===== config.mk =====
export PLATFORM = asap7
export DESIGN_NAME = alimentador_instrucoes_flat
export DESIGN_NICKNAME = d
export VERILOG_FILES = /design/src/rtl/alimentador_instrucoes_if.sv /design/src/rtl/alimentador_instrucoes.sv /design/src/flat_wrapper.sv
export SDC_FILE = /design/constraint.sdc
export NUM_CORES = 1
export LEC_CHECK = 0
export ABC_AREA = 1
export BUFFER_PORTS_ARGS = -buffer_cell BUFx3_ASAP7_75t_R
export CAP_MARGIN = 20
export CORE_MARGIN = 1.2
export CORE_UTILIZATION = 50
export CORNER = WC
export DETAILED_ROUTE_END_ITERATION = 16
export PLACE_DENSITY = 0.77
export SLEW_MARGIN = 10
export SYNTH_ARGS = -nofsm -noshare
export SYNTH_HDL_FRONTEND = slang
export SYNTH_SLANG_ARGS = --single-unit
export TNS_END_PERCENT = 100

===== constraint.sdc =====
# times in ps, capacitances in fF
create_clock -name Clock -period 640 [get_ports Clock]
set_input_delay 128 -clock Clock [delete_from_list [all_inputs] [get_ports Clock]]
set_output_delay 128 -clock Clock [all_outputs]
set_load 2 [all_outputs]

===== src/rtl/alimentador_instrucoes_if.sv =====
// alimentador_instrucoes_if: control, program-load and processor handshake signals of the instruction feeder
interface alimentador_instrucoes_if #(parameter int DEPTH = 32);
   localparam int ADDR_W = $clog2(DEPTH);
   logic Start, LoadEn, Done, Run, Busy, Halted, Error;
   logic [ADDR_W-1:0] LoadAddr, PC;
   logic [15:0] LoadData, DIN;
   logic [7:0] Retired;
   modport master (input Start, LoadEn, LoadAddr, LoadData, Done,
                   output DIN, Run, PC, Busy, Halted, Error, Retired);
   modport slave (output Start, LoadEn, LoadAddr, LoadData, Done,
                  input DIN, Run, PC, Busy, Halted, Error, Retired);
endinterface


===== src/rtl/alimentador_instrucoes.sv =====
// alimentador_instrucoes: program memory that feeds processador_multiciclo one instruction at a time
module alimentador_instrucoes #(
   parameter int DEPTH = 32,
   parameter int TIMEOUT = 8
) (
   input logic Clock,
   input logic Reset,
   alimentador_instrucoes_if.master bus
);
   localparam int ADDR_W = $clog2(DEPTH);
   localparam int CNT_W = $clog2(TIMEOUT) + 1;
   typedef enum logic [2:0] {IDLE, FETCH, ISSUE, IMM, WAIT, HALT} state_t;
   state_t state, nxt;
   logic [15:0] mem [DEPTH];
   logic [15:0] immr, word;
   logic [CNT_W-1:0] cnt;
   logic [ADDR_W:0] next_pc;
   logic ready, sentinel, mvi_end, issue, retire, timeout, end_mem, ir_mvi;

   assign word = mem[bus.PC];
   assign ready = state == IDLE || state == HALT;
   assign sentinel = word == 16'hFFFF;
   // an mvi in the last word would need its immediate from beyond the memory
   assign mvi_end = state == FETCH && !sentinel && word[8:6] == 3'b001 && bus.PC == ADDR_W'(DEPTH - 1);
   assign issue = state == FETCH && !sentinel && !mvi_end;
   assign retire = (state == IMM || state == WAIT) && bus.Done;
   assign timeout = state == WAIT && !bus.Done && cnt == CNT_W'(TIMEOUT - 1);
   assign next_pc = {1'b0, bus.PC} + (ir_mvi ? (ADDR_W+1)'(2) : (ADDR_W+1)'(1));
   assign end_mem = next_pc > (ADDR_W+1)'(DEPTH - 1);
   assign bus.Busy = !ready;
   assign bus.Halted = state == HALT;

   always_comb begin
      nxt = state;
      unique case (state)
         IDLE, HALT: nxt = bus.Start ? FETCH : state;
         FETCH: nxt = issue ? ISSUE : HALT;
         ISSUE: nxt = ir_mvi ? IMM : WAIT;
         IMM, WAIT: nxt = retire ? (end_mem ? HALT : FETCH) : (timeout ? HALT : WAIT);
         default: nxt = IDLE;
      endcase
   end

   always_ff @(posedge Clock) state <= Reset ? IDLE : nxt;

   always_ff @(posedge Clock)
      if (!Reset && ready && bus.LoadEn) mem[bus.LoadAddr] <= bus.LoadData;

   always_ff @(posedge Clock) begin
      if (Reset) begin
         bus.PC <= '0;
         bus.DIN <= '0;
         bus.Run <= 1'b0;
         bus.Error <= 1'b0;
         bus.Retired <= '0;
         cnt <= '0;
         ir_mvi <= 1'b0;
         immr <= '0;
      end else begin
         bus.Run <= issue;
         if (ready && bus.Start) begin
            bus.PC <= '0;
            bus.Retired <= '0;
            bus.Error <= 1'b0;
         end
         if (issue) begin
            ir_mvi <= word[8:6] == 3'b001;
            immr <= mem[bus.PC + 1'b1];
            bus.DIN <= word;
         end
         if (state == ISSUE && ir_mvi) bus.DIN <= immr;
         if (mvi_end || timeout) bus.Error <= 1'b1;
         cnt <= state == ISSUE ? '0 : state == WAIT ? cnt + 1'b1 : cnt;
         if (retire) begin
            bus.Retired <= bus.Retired + 1'b1;
            if (!end_mem) bus.PC <= next_pc[ADDR_W-1:0];
         end
      end
   end
endmodule


===== src/flat_wrapper.sv =====
// flat-port wrapper written by rule: the top's interface ports become plain ports
module alimentador_instrucoes_flat 
#(
   parameter int DEPTH = 32,
   parameter int TIMEOUT = 8
)
  (Clock, Reset, bus_Start, bus_LoadEn, bus_LoadAddr, bus_LoadData, bus_Done, bus_DIN, bus_Run, bus_PC, bus_Busy, bus_Halted, bus_Error, bus_Retired);
  alimentador_instrucoes_if #(.DEPTH(DEPTH)) bus_i ();
  input logic Clock;
  input logic Reset;
  input wire logic [$bits(bus_i.Start)-1:0] bus_Start;
  input wire logic [$bits(bus_i.LoadEn)-1:0] bus_LoadEn;
  input wire logic [$bits(bus_i.LoadAddr)-1:0] bus_LoadAddr;
  input wire logic [$bits(bus_i.LoadData)-1:0] bus_LoadData;
  input wire logic [$bits(bus_i.Done)-1:0] bus_Done;
  output wire logic [$bits(bus_i.DIN)-1:0] bus_DIN;
  output wire logic [$bits(bus_i.Run)-1:0] bus_Run;
  output wire logic [$bits(bus_i.PC)-1:0] bus_PC;
  output wire logic [$bits(bus_i.Busy)-1:0] bus_Busy;
  output wire logic [$bits(bus_i.Halted)-1:0] bus_Halted;
  output wire logic [$bits(bus_i.Error)-1:0] bus_Error;
  output wire logic [$bits(bus_i.Retired)-1:0] bus_Retired;
  assign bus_i.Start = bus_Start;
  assign bus_i.LoadEn = bus_LoadEn;
  assign bus_i.LoadAddr = bus_LoadAddr;
  assign bus_i.LoadData = bus_LoadData;
  assign bus_i.Done = bus_Done;
  assign bus_DIN = bus_i.DIN;
  assign bus_Run = bus_i.Run;
  assign bus_PC = bus_i.PC;
  assign bus_Busy = bus_i.Busy;
  assign bus_Halted = bus_i.Halted;
  assign bus_Error = bus_i.Error;
  assign bus_Retired = bus_i.Retired;
  alimentador_instrucoes #(.DEPTH(DEPTH), .TIMEOUT(TIMEOUT)) u_core (.Clock(Clock), .Reset(Reset), .bus(bus_i));
endmodule

## Word level (Yosys, flattened, before mapping)

Memories as Yosys holds them, arrays and structs flattened. A register that Yosys moved wholly into a read port is not among the register bits.
Index checks and enable logic that the tools add are counted.

| storage, ports and cells | value |
|---|---|
| register bits | 39 |
| bits in writable memories | 512 |
| output and inout bits | 33 |
| word-level logic and storage cells | 70 |
| memories kept | 1 |

| cells by class | value |
|---|---|
| $add $sub $neg | 4 |
| magnitude comparators | 1 |
| equal/unequal tests | 10 |
| mux-type cells | 20 |
| reductions and logical operators | 26 |

Memory list:

| memory | depth | bits a word | rd ports | clocked after memory_dff | wr ports | RTL line | text |
|---|---|---|---|---|---|---|---|
| u_core.mem | 32 | 16 | 2 | 2 | 1 | alimentador_instrucoes.sv:14 | `logic [15:0] mem [DEPTH];` |

Operators by type and width:

| cell | number |
|---|---|
| 16-bit two-way mux | 2 |
| 5-bit two-way mux | 4 |
| 16-bit equality test (second input constant) | 1 |
| 8-bit two-way mux | 2 |
| 3-bit two-way mux | 5 |
| 3-bit case mux with 4 select lines | 1 |
| 1-bit logical AND | 11 |
| 8-bit by 1-bit adder with 8-bit output (second input constant) | 1 |
| 5-bit by 6-bit adder with 6-bit output | 1 |
| 3-bit by 1-bit equality test with 1-bit output (second input constant) | 2 |
| 3-bit by 2-bit equality test with 1-bit output (second input constant) | 2 |
| 3-bit equality test (second input constant) | 2 |
| 6-bit by 5-bit greater-than comparator with 1-bit output (second input constant) | 1 |
| 2-bit nonzero test | 3 |
| 2-bit OR reduction | 3 |
| 5-bit by 1-bit adder with 5-bit output (second input constant) | 1 |
| 5-bit equality test (second input constant) | 1 |
| 1-bit logical NOT | 5 |
| 1-bit two-way mux | 5 |
| 4-bit by 1-bit adder with 4-bit output (second input constant) | 1 |
| 4-bit by 3-bit equality test with 1-bit output (second input constant) | 1 |
| 3-bit logical NOT | 1 |
| 1-bit logical OR | 3 |
| 2-bit two-way mux | 1 |
| 2-bit != test (second input constant) | 1 |

## Longest topological paths before layout

Gate-level depths: netlist of run 1.

| depth | value |
|---|---|
| depth after elaboration | 9 |
| mapped depth | 19 |
| mapped depth without buffers | 16 |

## Least setup slack after synthesis of run 1

No wires, ideal clock.

| timing | value |
|---|---|
| path type | register to register |
| start point | register u_core.bus.PC[0] (netlist name) |
| end point | register u_core.immr[10], read port of u_core.mem |
| library setup time | 29.9 ps |
| data arrival time | 606.2 ps |
| path slack | 3.9 ps |
| cell stages (with the launch flop) | 18 |
| path buffers | 4 |
| period minus slack after synthesis | 636.1 ps |
| cell sequence | DFFHQNx1 BUFx12f INVx6 BUFx12f BUFx12f NOR2x1 OAI21x1 AOI21x1 OAI21x1 AOI21x1 NOR2x1 NOR3x1 NAND3x2 INVx3 NOR2x2 BUFx12f OAI21x1 AOI21x1 |

| between the ends | value |
|---|---|
| word-level cells in the longest chain between the ends | 4 |

RTL lines:

| what | RTL line | text |
|---|---|---|
| parallel branches: the longest is 4 deep, another holds 5-bit by 1-bit adder with 5-bit output | - |  |
| to (decl) | alimentador_instrucoes.sv:15 | `logic [15:0] immr, word;` |

Parallel ways; which one is timed is not known.
A chain may end at the register's enable or synchronous reset.

## Final worst setup path of run 1

| timing | value |
|---|---|
| start point | register u_core.bus.PC[0] (netlist name) |
| end point | register u_core.bus.DIN[13] (netlist name) |

| between the ends | value |
|---|---|
| word-level cells in the longest chain between the ends | 5 |

RTL lines:

| what | RTL line | text |
|---|---|---|
| 5-bit equality test | alimentador_instrucoes.sv:24 | `assign mvi_end = state == FETCH && !sentinel && word[8:6] == 3'b001 && bus.PC == ADDR_W'(DEPTH - 1);` |
| 1-bit logical AND | alimentador_instrucoes.sv:24 |  |
| 1-bit logical NOT | alimentador_instrucoes.sv:25 | `assign issue = state == FETCH && !sentinel && !mvi_end;` |
| 1-bit logical AND | alimentador_instrucoes.sv:25 |  |
| 2-bit nonzero test (no line) | - |  |

Every way passes these cells.

==> metrics.yaml, run 1 <==
run_status:
  status: "complete, but fails checks"
  violations: "setup timing"
floorplanning:
  die-area_mm2: 0.00116
  core-area_um2: 988
  die_height_um: 34.0
  num_rows: 116
  die_width_um: 34.0
  initial_utilization_pct: 50.5
  ios: 59
route:
  ant_nets: 0
  drt-wirelength-per-cell_um: 2.93
  dr_wl_m3_mm: 6.51
  route.m4.wl_mm: 2.13
  top_layer: "M6"
  dr.pass1.iters: 5
  drc: 0
  drt_wl_total_mm: 13.5
  drt-m2-wl_mm: 4.45
  vias_per_cell: 8.29
  drtIter0Drc: 837
  dr_total_vias: 38100
logic_synthesis:
  yosysSeqAreaShare_pct: 33.1
  synth-seq-cells: 567
  yosys_warnings: 1
  synth_cell_types: 40
  synth_top_flop_cell: "DFFHQNx1"
  async_flop_share_pct: 0
  avgSynthCellArea_um2: 0.120
  netlist_area_um2: 499
  synth_nets: 4185
  synthCells: 4159
clocking:
  worst_skew_pair.late_latency_ps: 139
  clock_path_buffers: 3
  cts_inserted_buffers: 35
  cts_root_buf: "BUFx8"
  clk_pin_slew_ps: 25
  cts.sinks: 567
  cts_max_level: 2
  cts_tree: "built"
  ctsHoldBuffers: 0
sta:
  rsz0062_at_grt: "yes"
  hold_viol: 0
  whs_ps: 40.9
  worst_slew_pin_slew_ps: 193
  slew_violations: 0
  max_freq_mhz: 1410
  setup_viol: 38
  period_share_pct: 110
  min_period_ps: 707
  slew_headroom_pct: 39.8
  skew_ps: 16.9
  setup_ws_ps: -67.2
setup_path:
  reg2reg_from: "u_core.bus.PC[0]$_SDFF_PP0_"
  slowest_delay_ps: 123
  reg2reg_depth: 17
  crit_path_top_delay_cell: "DFFHQNx3"
  crit_fanout: 9
  worstSetupEndpointType: "flip-flop"
  startpoint: "u_core.bus.PC[0]$_SDFF_PP0_"
  crit_required_ps: 745
  startpoint_type: "flip-flop"
  r2r_slack_ps: -67
  cp_common_cell: "AOI21x1"
  arrival_ps: 812
  setup.worst_path.end: "u_core.bus.DIN[13]$_SDFFE_PP0P_"
  r2r-end: "u_core.bus.DIN[13]$_SDFFE_PP0P_"
  path_class: "reg -> reg"
  worstPathCellList: "BUFx12f -> BUFx6f -> BUFx6f -> NOR2x1 -> OAI21x1 -> AOI21x1 -> OAI21x1 -> AOI21x1 -> NOR2x1 -> NOR2x1 -> NAND2x1 -> NOR2x1 -> AOI21x1 -> AOI21x1 -> BUFx3 -> NAND2x1 -> AOI21x1"
power_and_ir_drop:
  pwr-share-seq_pct: 41.4
  pwr-share-comb_pct: 42.5
  ir_drop_v: 0.00453
  fin_total_pwr_mw: 4.33
  p_switching_mw: 1.55
  clkPwrFrac_pct: 16.1
  p_leak_nw: 7290
  internal_power_mw: 2.78
  power_density_mw_per_mm2: 8000
  swShare_pct: 35.7
min_path:
  hold_path_class: "in -> reg"
  min_from: "bus_Start"
placed_design:
  dp_hpwl_mm: 9.08
  dpl.cell_count: 4493
  placedInstanceArea_um2: 518
  gp_congestion: 0.620
  io_buffer_count: 58
layout:
  drive_gt1_share_pct: 16.8
  synthToLayoutAreaGrowth_pct: 8.41
  diodes: 0
  final_cell_area_um2: 541
  fin_nets: 4303
  final_cells: 4595
  fillers: 4943
job:
  drv_cap: 0
grt:
  grt_pass1_wl_mm: 19.6
  overflow: 0
  grt_pass1_vias: 33200
  grt_usage_pct: 13.6
  grt_max_degree: 40
[per-stage QoR]
| step | setup WS, ps | setup TNS, ps | util (%) |
|---|---|---|---|
| after floorplan | 3.92 | 0 | - |
| after global placement | -40.6 | -1167 | 52.4 |
| final | -67.2 | -2081 | 54.8 |
| after CTS | -46.3 | -1383 | 54.5 |
| after detailed placement | -48.1 | -1461 | 52.4 |
| after global routing | -75.9 | -2502 | 54.8 |
[cell usage after synthesis, types with 2 or more instances]
cell type  count  area share [%]
AND2x2        25            0.44
AOI21x1      252             5.9
NAND3x1        9            0.29
AOI22x1       16            0.47
NOR2x2         2           0.058
XOR2x2         4            0.13
DFFHQNx1     567              33
NAND2x1      107             1.9
AND3x1        66             1.2
OA22x2        38             1.1
BUFx6f        14            0.41
BUFx5         11            0.26
BUFx4f        21            0.49
INVx1        369             3.2
OAI21x1      348             8.1
OAI22x1       46             1.3
AO22x1        53             1.4
AND4x1         9            0.18
BUFx2        243             3.5
OR2x2          2           0.035
OA211x2       41            0.96
AO221x1       50             1.5
AO32x1        10            0.23
BUFx4         10            0.20
OA21x2        67             1.4
NOR2x1      1062              19
OR4x1         16            0.33
OA221x2        8            0.37
AO21x1       591              10
OR3x1         23            0.40
BUFx12f       12            0.63
NOR3x1         7            0.22
BUFx3         47            0.82
AOI221x1       7            0.29
[flip-flops by register name, indices dropped and copies added (netlist names)]
| signal | count |
|---|---|
| u_core.bus.PC | 5 |
| u_core.bus.Error | 1 |
| u_core.cnt | 4 |
| u_core.bus.DIN | 16 |
| u_core.ir_mvi | 1 |
| u_core.mem | 512 |
| u_core.immr | 16 |
| u_core.state | 3 |
| u_core.bus.Run | 1 |
| u_core.bus.Retired | 8 |
[layer usage]
layer,vias up,global-route usage [%]
M7,-,0
M6,0,0
M5,2,2.30
M4,251,3.18
M3,3041,28.2
M2,20800,32.1
M1,14000,-
[worst min-delay path by stage]
stage	to	slack [ps]	cells past startpoint
global route	u_core.state[2]$_SDFFE_PP0P_	36	3
global placement	u_core.immr[0]$_SDFFE_PP0P_	82	1
detailed placement	u_core.immr[4]$_SDFFE_PP0P_	83	1
finish	u_core.state[2]$_SDFFE_PP0P_	41	3
floorplan	u_core.immr[4]$_SDFFE_PP0P_	79	1
CTS	u_core.state[0]$_SDFFE_PP0P_	35	3
[repair_timing]
item	4_1_cts	5_1_grt
setup buffers	15	16
pin swaps	7	12
cloned	5	2
endpoints found under the setup margin	38	119
resized for setup	45	25
[layout make-up]
cell class | instances | area [um^2] | area share, %
clock inverter | 12 | 1.59 | 0.294
clock buffer | 52 | 14.4 | 2.66
inverter | 373 | 17.1 | 3.17
sequential | 567 | 165 | 30.6
timing repair inverter | 2 | 0.467 | 0.0862
timing repair buffer | 437 | 47.2 | 8.72
tap | 291 | 8.49 | 1.57
multi-input combinational | 2861 | 286 | 52.9
[worst max-delay path, delay by kind of cell, from the launching register on]
kind,cells,cell delay (ps)
AOI/OAI and AO/OA,7,199
and+or+nand+nor,6,161
DFF,1,123
buffers and inverters,4,176
[power by group through the flow]
stage          Sequential [mW]  Clock, mW  Combinational [mW]
2_1_floorplan             1.77          0                1.53
3_3_place_gp              1.81          0                1.75
3_5_place_dp              1.81          0                1.77
4_1_cts                   1.79      0.695                1.81
5_1_grt                   1.81      0.719                1.92
6_report                  1.79      0.698                1.84
[cells by family after synthesis]
group                     share of synthesized area [%]
AOI/OAI and AO/OA                                  33.4
buffers and inverters                              9.67
and+or+nand+nor                                    23.7
DFF                                                33.1
xor gates and xnor gates                          0.129
[placed cells by master, fill, tap and decap left out, types with 21 or more instances in the layout]
master,synthesis,layout
NOR2x1,1062,1056
AO21x1,591,591
DFFHQNx1,567,562
INVx1,369,363
OAI21x1,348,348
AOI21x1,252,252
BUFx2,243,162
BUFx3,47,111
BUFx6f,14,111
NAND2x1,107,99
OA21x2,67,67
AND3x1,66,65
AO22x1,53,53
AO221x1,50,50
OAI22x1,46,46
OA211x2,41,41
OA22x2,38,38
BUFx16f,0,31
BUFx5,11,28
AND2x2,25,25
OR3x1,23,23
BUFx12f,12,21
(Power assumes the default switching activity.)
==> run 2, diff against run 1 <==
==> constraint.sdc (replaced) <==
# times in ps, capacitances in fF
create_clock -name Clock -period 640 [get_ports Clock]
set_input_delay 64 -clock Clock [delete_from_list [all_inputs] [get_ports Clock]]
set_output_delay 64 -clock Clock [all_outputs]
set_load 2 [all_outputs]
==> run 2 against run 1 <==
The flow still finishes with violations (setup timing); wire length down 0.27%; register-to-register slack gained 3 ps; setup slack improved by 3.4 ps; sequential power barely moved; largest cell class unchanged; largest power group unchanged.
==> metrics.yaml, run 2 (synthesized netlist as in run 1, its figures left out) <==
floorplanning:
  die_height_um: 34.0  # unchanged
  core-area_um2: 988  # unchanged
  num_rows: 116  # unchanged
  die_width_um: 34.0  # unchanged
  initial_utilization_pct: 50.5  # unchanged
  ios: 59  # unchanged
  die-area_mm2: 0.00116  # unchanged
sta:
  slew_headroom_pct: 27.2  # -13 points
  max_freq_mhz: 1420  # +0.48%
  worst_slew_pin_slew_ps: 233  # +40.6 ps
  min_period_ps: 704  # -3.38 ps
  setup_ws_ps: -63.8  # +3.38 ps
  slew_violations: 0  # unchanged
  rsz0062_at_grt: "yes"
  period_share_pct: 110  # -0.53 points
  skew_ps: 14.2  # -2.68 ps
  hold_viol: 0  # unchanged
  setup_viol: 38  # unchanged
run_status:
  status: "complete, but fails checks"
  violations: "setup timing"
power_and_ir_drop:
  ir_drop_v: 0.00385  # -15%
  swShare_pct: 35.9  # +0.14 points
  pwr-share-comb_pct: 42.9  # +0.4 points
  p_switching_mw: 1.53  # -1.2%
  power_density_mw_per_mm2: 7930  # -0.85%
  internal_power_mw: 2.73  # -1.8%
  fin_total_pwr_mw: 4.26  # -1.5%
  p_leak_nw: 7190  # -1.4%
  pwr-share-seq_pct: 42.1  # +0.7 points
  clkPwrFrac_pct: 15.0  # -1.1 points
setup_path:
  reg2reg_depth: 17  # unchanged
  path_class: "reg -> reg"
  r2r_slack_ps: -64  # +3 ps
  worstSetupEndpointType: "flip-flop"
  crit_fanout: 14  # +5
  arrival_ps: 806  # -7 ps
  r2r-end: "u_core.bus.DIN[8]$_SDFFE_PP0P_"
  reg2reg_from: "u_core.bus.PC[0]$_SDFF_PP0_"
  startpoint_type: "flip-flop"
  crit_required_ps: 742  # -3 ps
min_path:
  whs_path_depth: 2  # -1
  hold_path_class: "in -> reg"
  holdPathEnd: "u_core.mem[24][11]$_DFFE_PP_"
  min_from: "bus_LoadData[11]"
clocking:
  cts.sinks: 567  # unchanged
  cts_max_level: 2  # unchanged
  worst_skew_pair.late_latency_ps: 137  # about the same
  clock_path_buffers: 3  # unchanged
  cts_inserted_buffers: 35  # unchanged
  clk_pin_slew_ps: 24  # about the same
  cts_tree: "built"
  cts_root_buf: "BUFx8"
route:
  drt-wirelength-per-cell_um: 2.93  # about the same
  drt_wl_total_mm: 13.4  # -0.27%
  drc: 0  # unchanged
  dr.pass1.iters: 4  # -1
  ant_nets: 0  # unchanged
  vias_per_cell: 8.30  # +0.20%
  dr_total_vias: 38100  # -0.066%
  drtIter0Drc: 811  # -3.1%
layout:
  largest_reg_flops: 512  # unchanged
  drive_gt1_share_pct: 16.7  # -0.023 points
  final_cells: 4583  # -0.26%
  top_regs: "u_core.mem: 512 flops, u_core.bus.DIN: 16 flops, u_core.immr: 16 flops"
  final_cell_mix: "NOR2x1 (1053), AO21x1 (591), DFFHQNx1 (562)"
  top_register: "u_core.mem"
  diodes: 0  # unchanged
  synthToLayoutAreaGrowth_pct: 7.65
  fillers: 4979  # +0.73%
  final_util_pct: 54.4  # -0.38 points
  mostFrequentLayoutCell: "NOR2x1"
  fin_nets: 4293  # -0.23%
grt:
  grt_pass1_vias: 33100  # -0.21%
  grt_max_degree: 40  # unchanged
  grt_usage_pct: 13.6  # +0.024 points
  grt_pass1_wl_mm: 19.7  # +0.38%
  overflow: 0  # unchanged
job:
  drv_cap: 0  # unchanged
placed_design:
  io_buffer_count: 58  # unchanged
  dpl.cell_count: 4497  # +0.089%
  gp_congestion: 0.631  # +1.8%
  dp_hpwl_mm: 9.07  # -0.17%
==> run 2: cell types whose count changed in the layout (fill, tap and decap cells not counted), sizes merged <==
cell     previous run  this run
BUF               489       482
CKINVDC             4         1
INV               383       381
==> run 2: per-layer routing <==
metal	vias to the layer above	part of all wire, %	routed length [um]	track usage (%)
M1	14000	-	-	-
M2	20800	32	4350	31.6
M3	3041	49	6530	28.0
M4	239	17	2230	4.26
M5	9	2.2	300	2.14
M6	3	0.097	13	0.0958
M7	-	0.082	11	0.0963
==> run 2: how the worst max path moves through the flow <==
stage                                      startpoint                         endpoint  slack [ps]  cells past startpoint
after floorplan           u_core.bus.PC[0]$_SDFF_PP0_     u_core.immr[10]$_SDFFE_PP0P_           4                     17
after global placement    u_core.bus.PC[0]$_SDFF_PP0_  u_core.bus.DIN[11]$_SDFFE_PP0P_         -41                     16
after detailed placement  u_core.bus.PC[0]$_SDFF_PP0_   u_core.bus.DIN[9]$_SDFFE_PP0P_         -47                     16
after CTS                 u_core.bus.PC[0]$_SDFF_PP0_  u_core.bus.DIN[14]$_SDFFE_PP0P_         -45                     18
after global routing      u_core.bus.PC[0]$_SDFF_PP0_   u_core.bus.DIN[8]$_SDFFE_PP0P_         -77                     18
final                     u_core.bus.PC[0]$_SDFF_PP0_   u_core.bus.DIN[8]$_SDFFE_PP0P_         -64                     17
==> run 2: power by group through the flow <==
stage                     Clock, mW  Sequential [mW]  Combinational (mW)
after global routing          0.662             1.81                1.91
final                         0.640             1.79                1.83
after global placement            0             1.81                1.75
after floorplan                   0             1.77                1.53
after detailed placement          0             1.81                1.77
after CTS                     0.637             1.79                1.80
==> run 2: layout make-up <==
type | instances | area, um^2 | share of cell area [%]
clock buffer | 56 | 13.5 | 2.52
timing repair inverter | 3 | 0.496 | 0.0923
timing repair buffer | 426 | 44.9 | 8.36
clock inverter | 6 | 0.437 | 0.0814
sequential | 567 | 165 | 30.8
tap | 291 | 8.49 | 1.58
inverter | 373 | 17.1 | 3.19
multi-input combinational | 2861 | 287 | 53.4
==> run 2: stage by stage <==
step | cell area (um^2) | hold WS (ps) | TNS (ps) | setup WS, ps
floorplan | 499 | 76.7 | 0 | 3.92
global placement | 517 | 81.1 | -1269 | -40.9
detailed placement | 517 | 81.9 | -1473 | -46.6
CTS | 536 | 3.53 | -1346 | -44.7
global route | 537 | 3.46 | -2495 | -76.6
finish | 537 | 7.48 | -1940 | -63.8
==> run 2: critical path: stages, from the launching register on <==
cell and delay [ps]:
DFFHQNx3 123, BUFx12f 47, BUFx6f 37, BUFx2 44, NOR2x1 25, OAI21x1 19
AOI21x1 27, OAI21x1 19, AOI21x1 39, NOR2x1 38, NOR2x1 35, NAND2x1 21
NOR2x1 24, AOI21x1 30, AOI21x1 47, BUFx6f 53, NAND2x1 18, AOI21x1 18
==> run 2: repair_timing <==
action,4_1_cts,5_1_grt
pin swaps,5,24
hold endpoints to repair,3,0
resized for setup,56,28
cloned,5,3
hold buffers,3,0
setup buffers,8,5
endpoints found under the setup margin,38,70
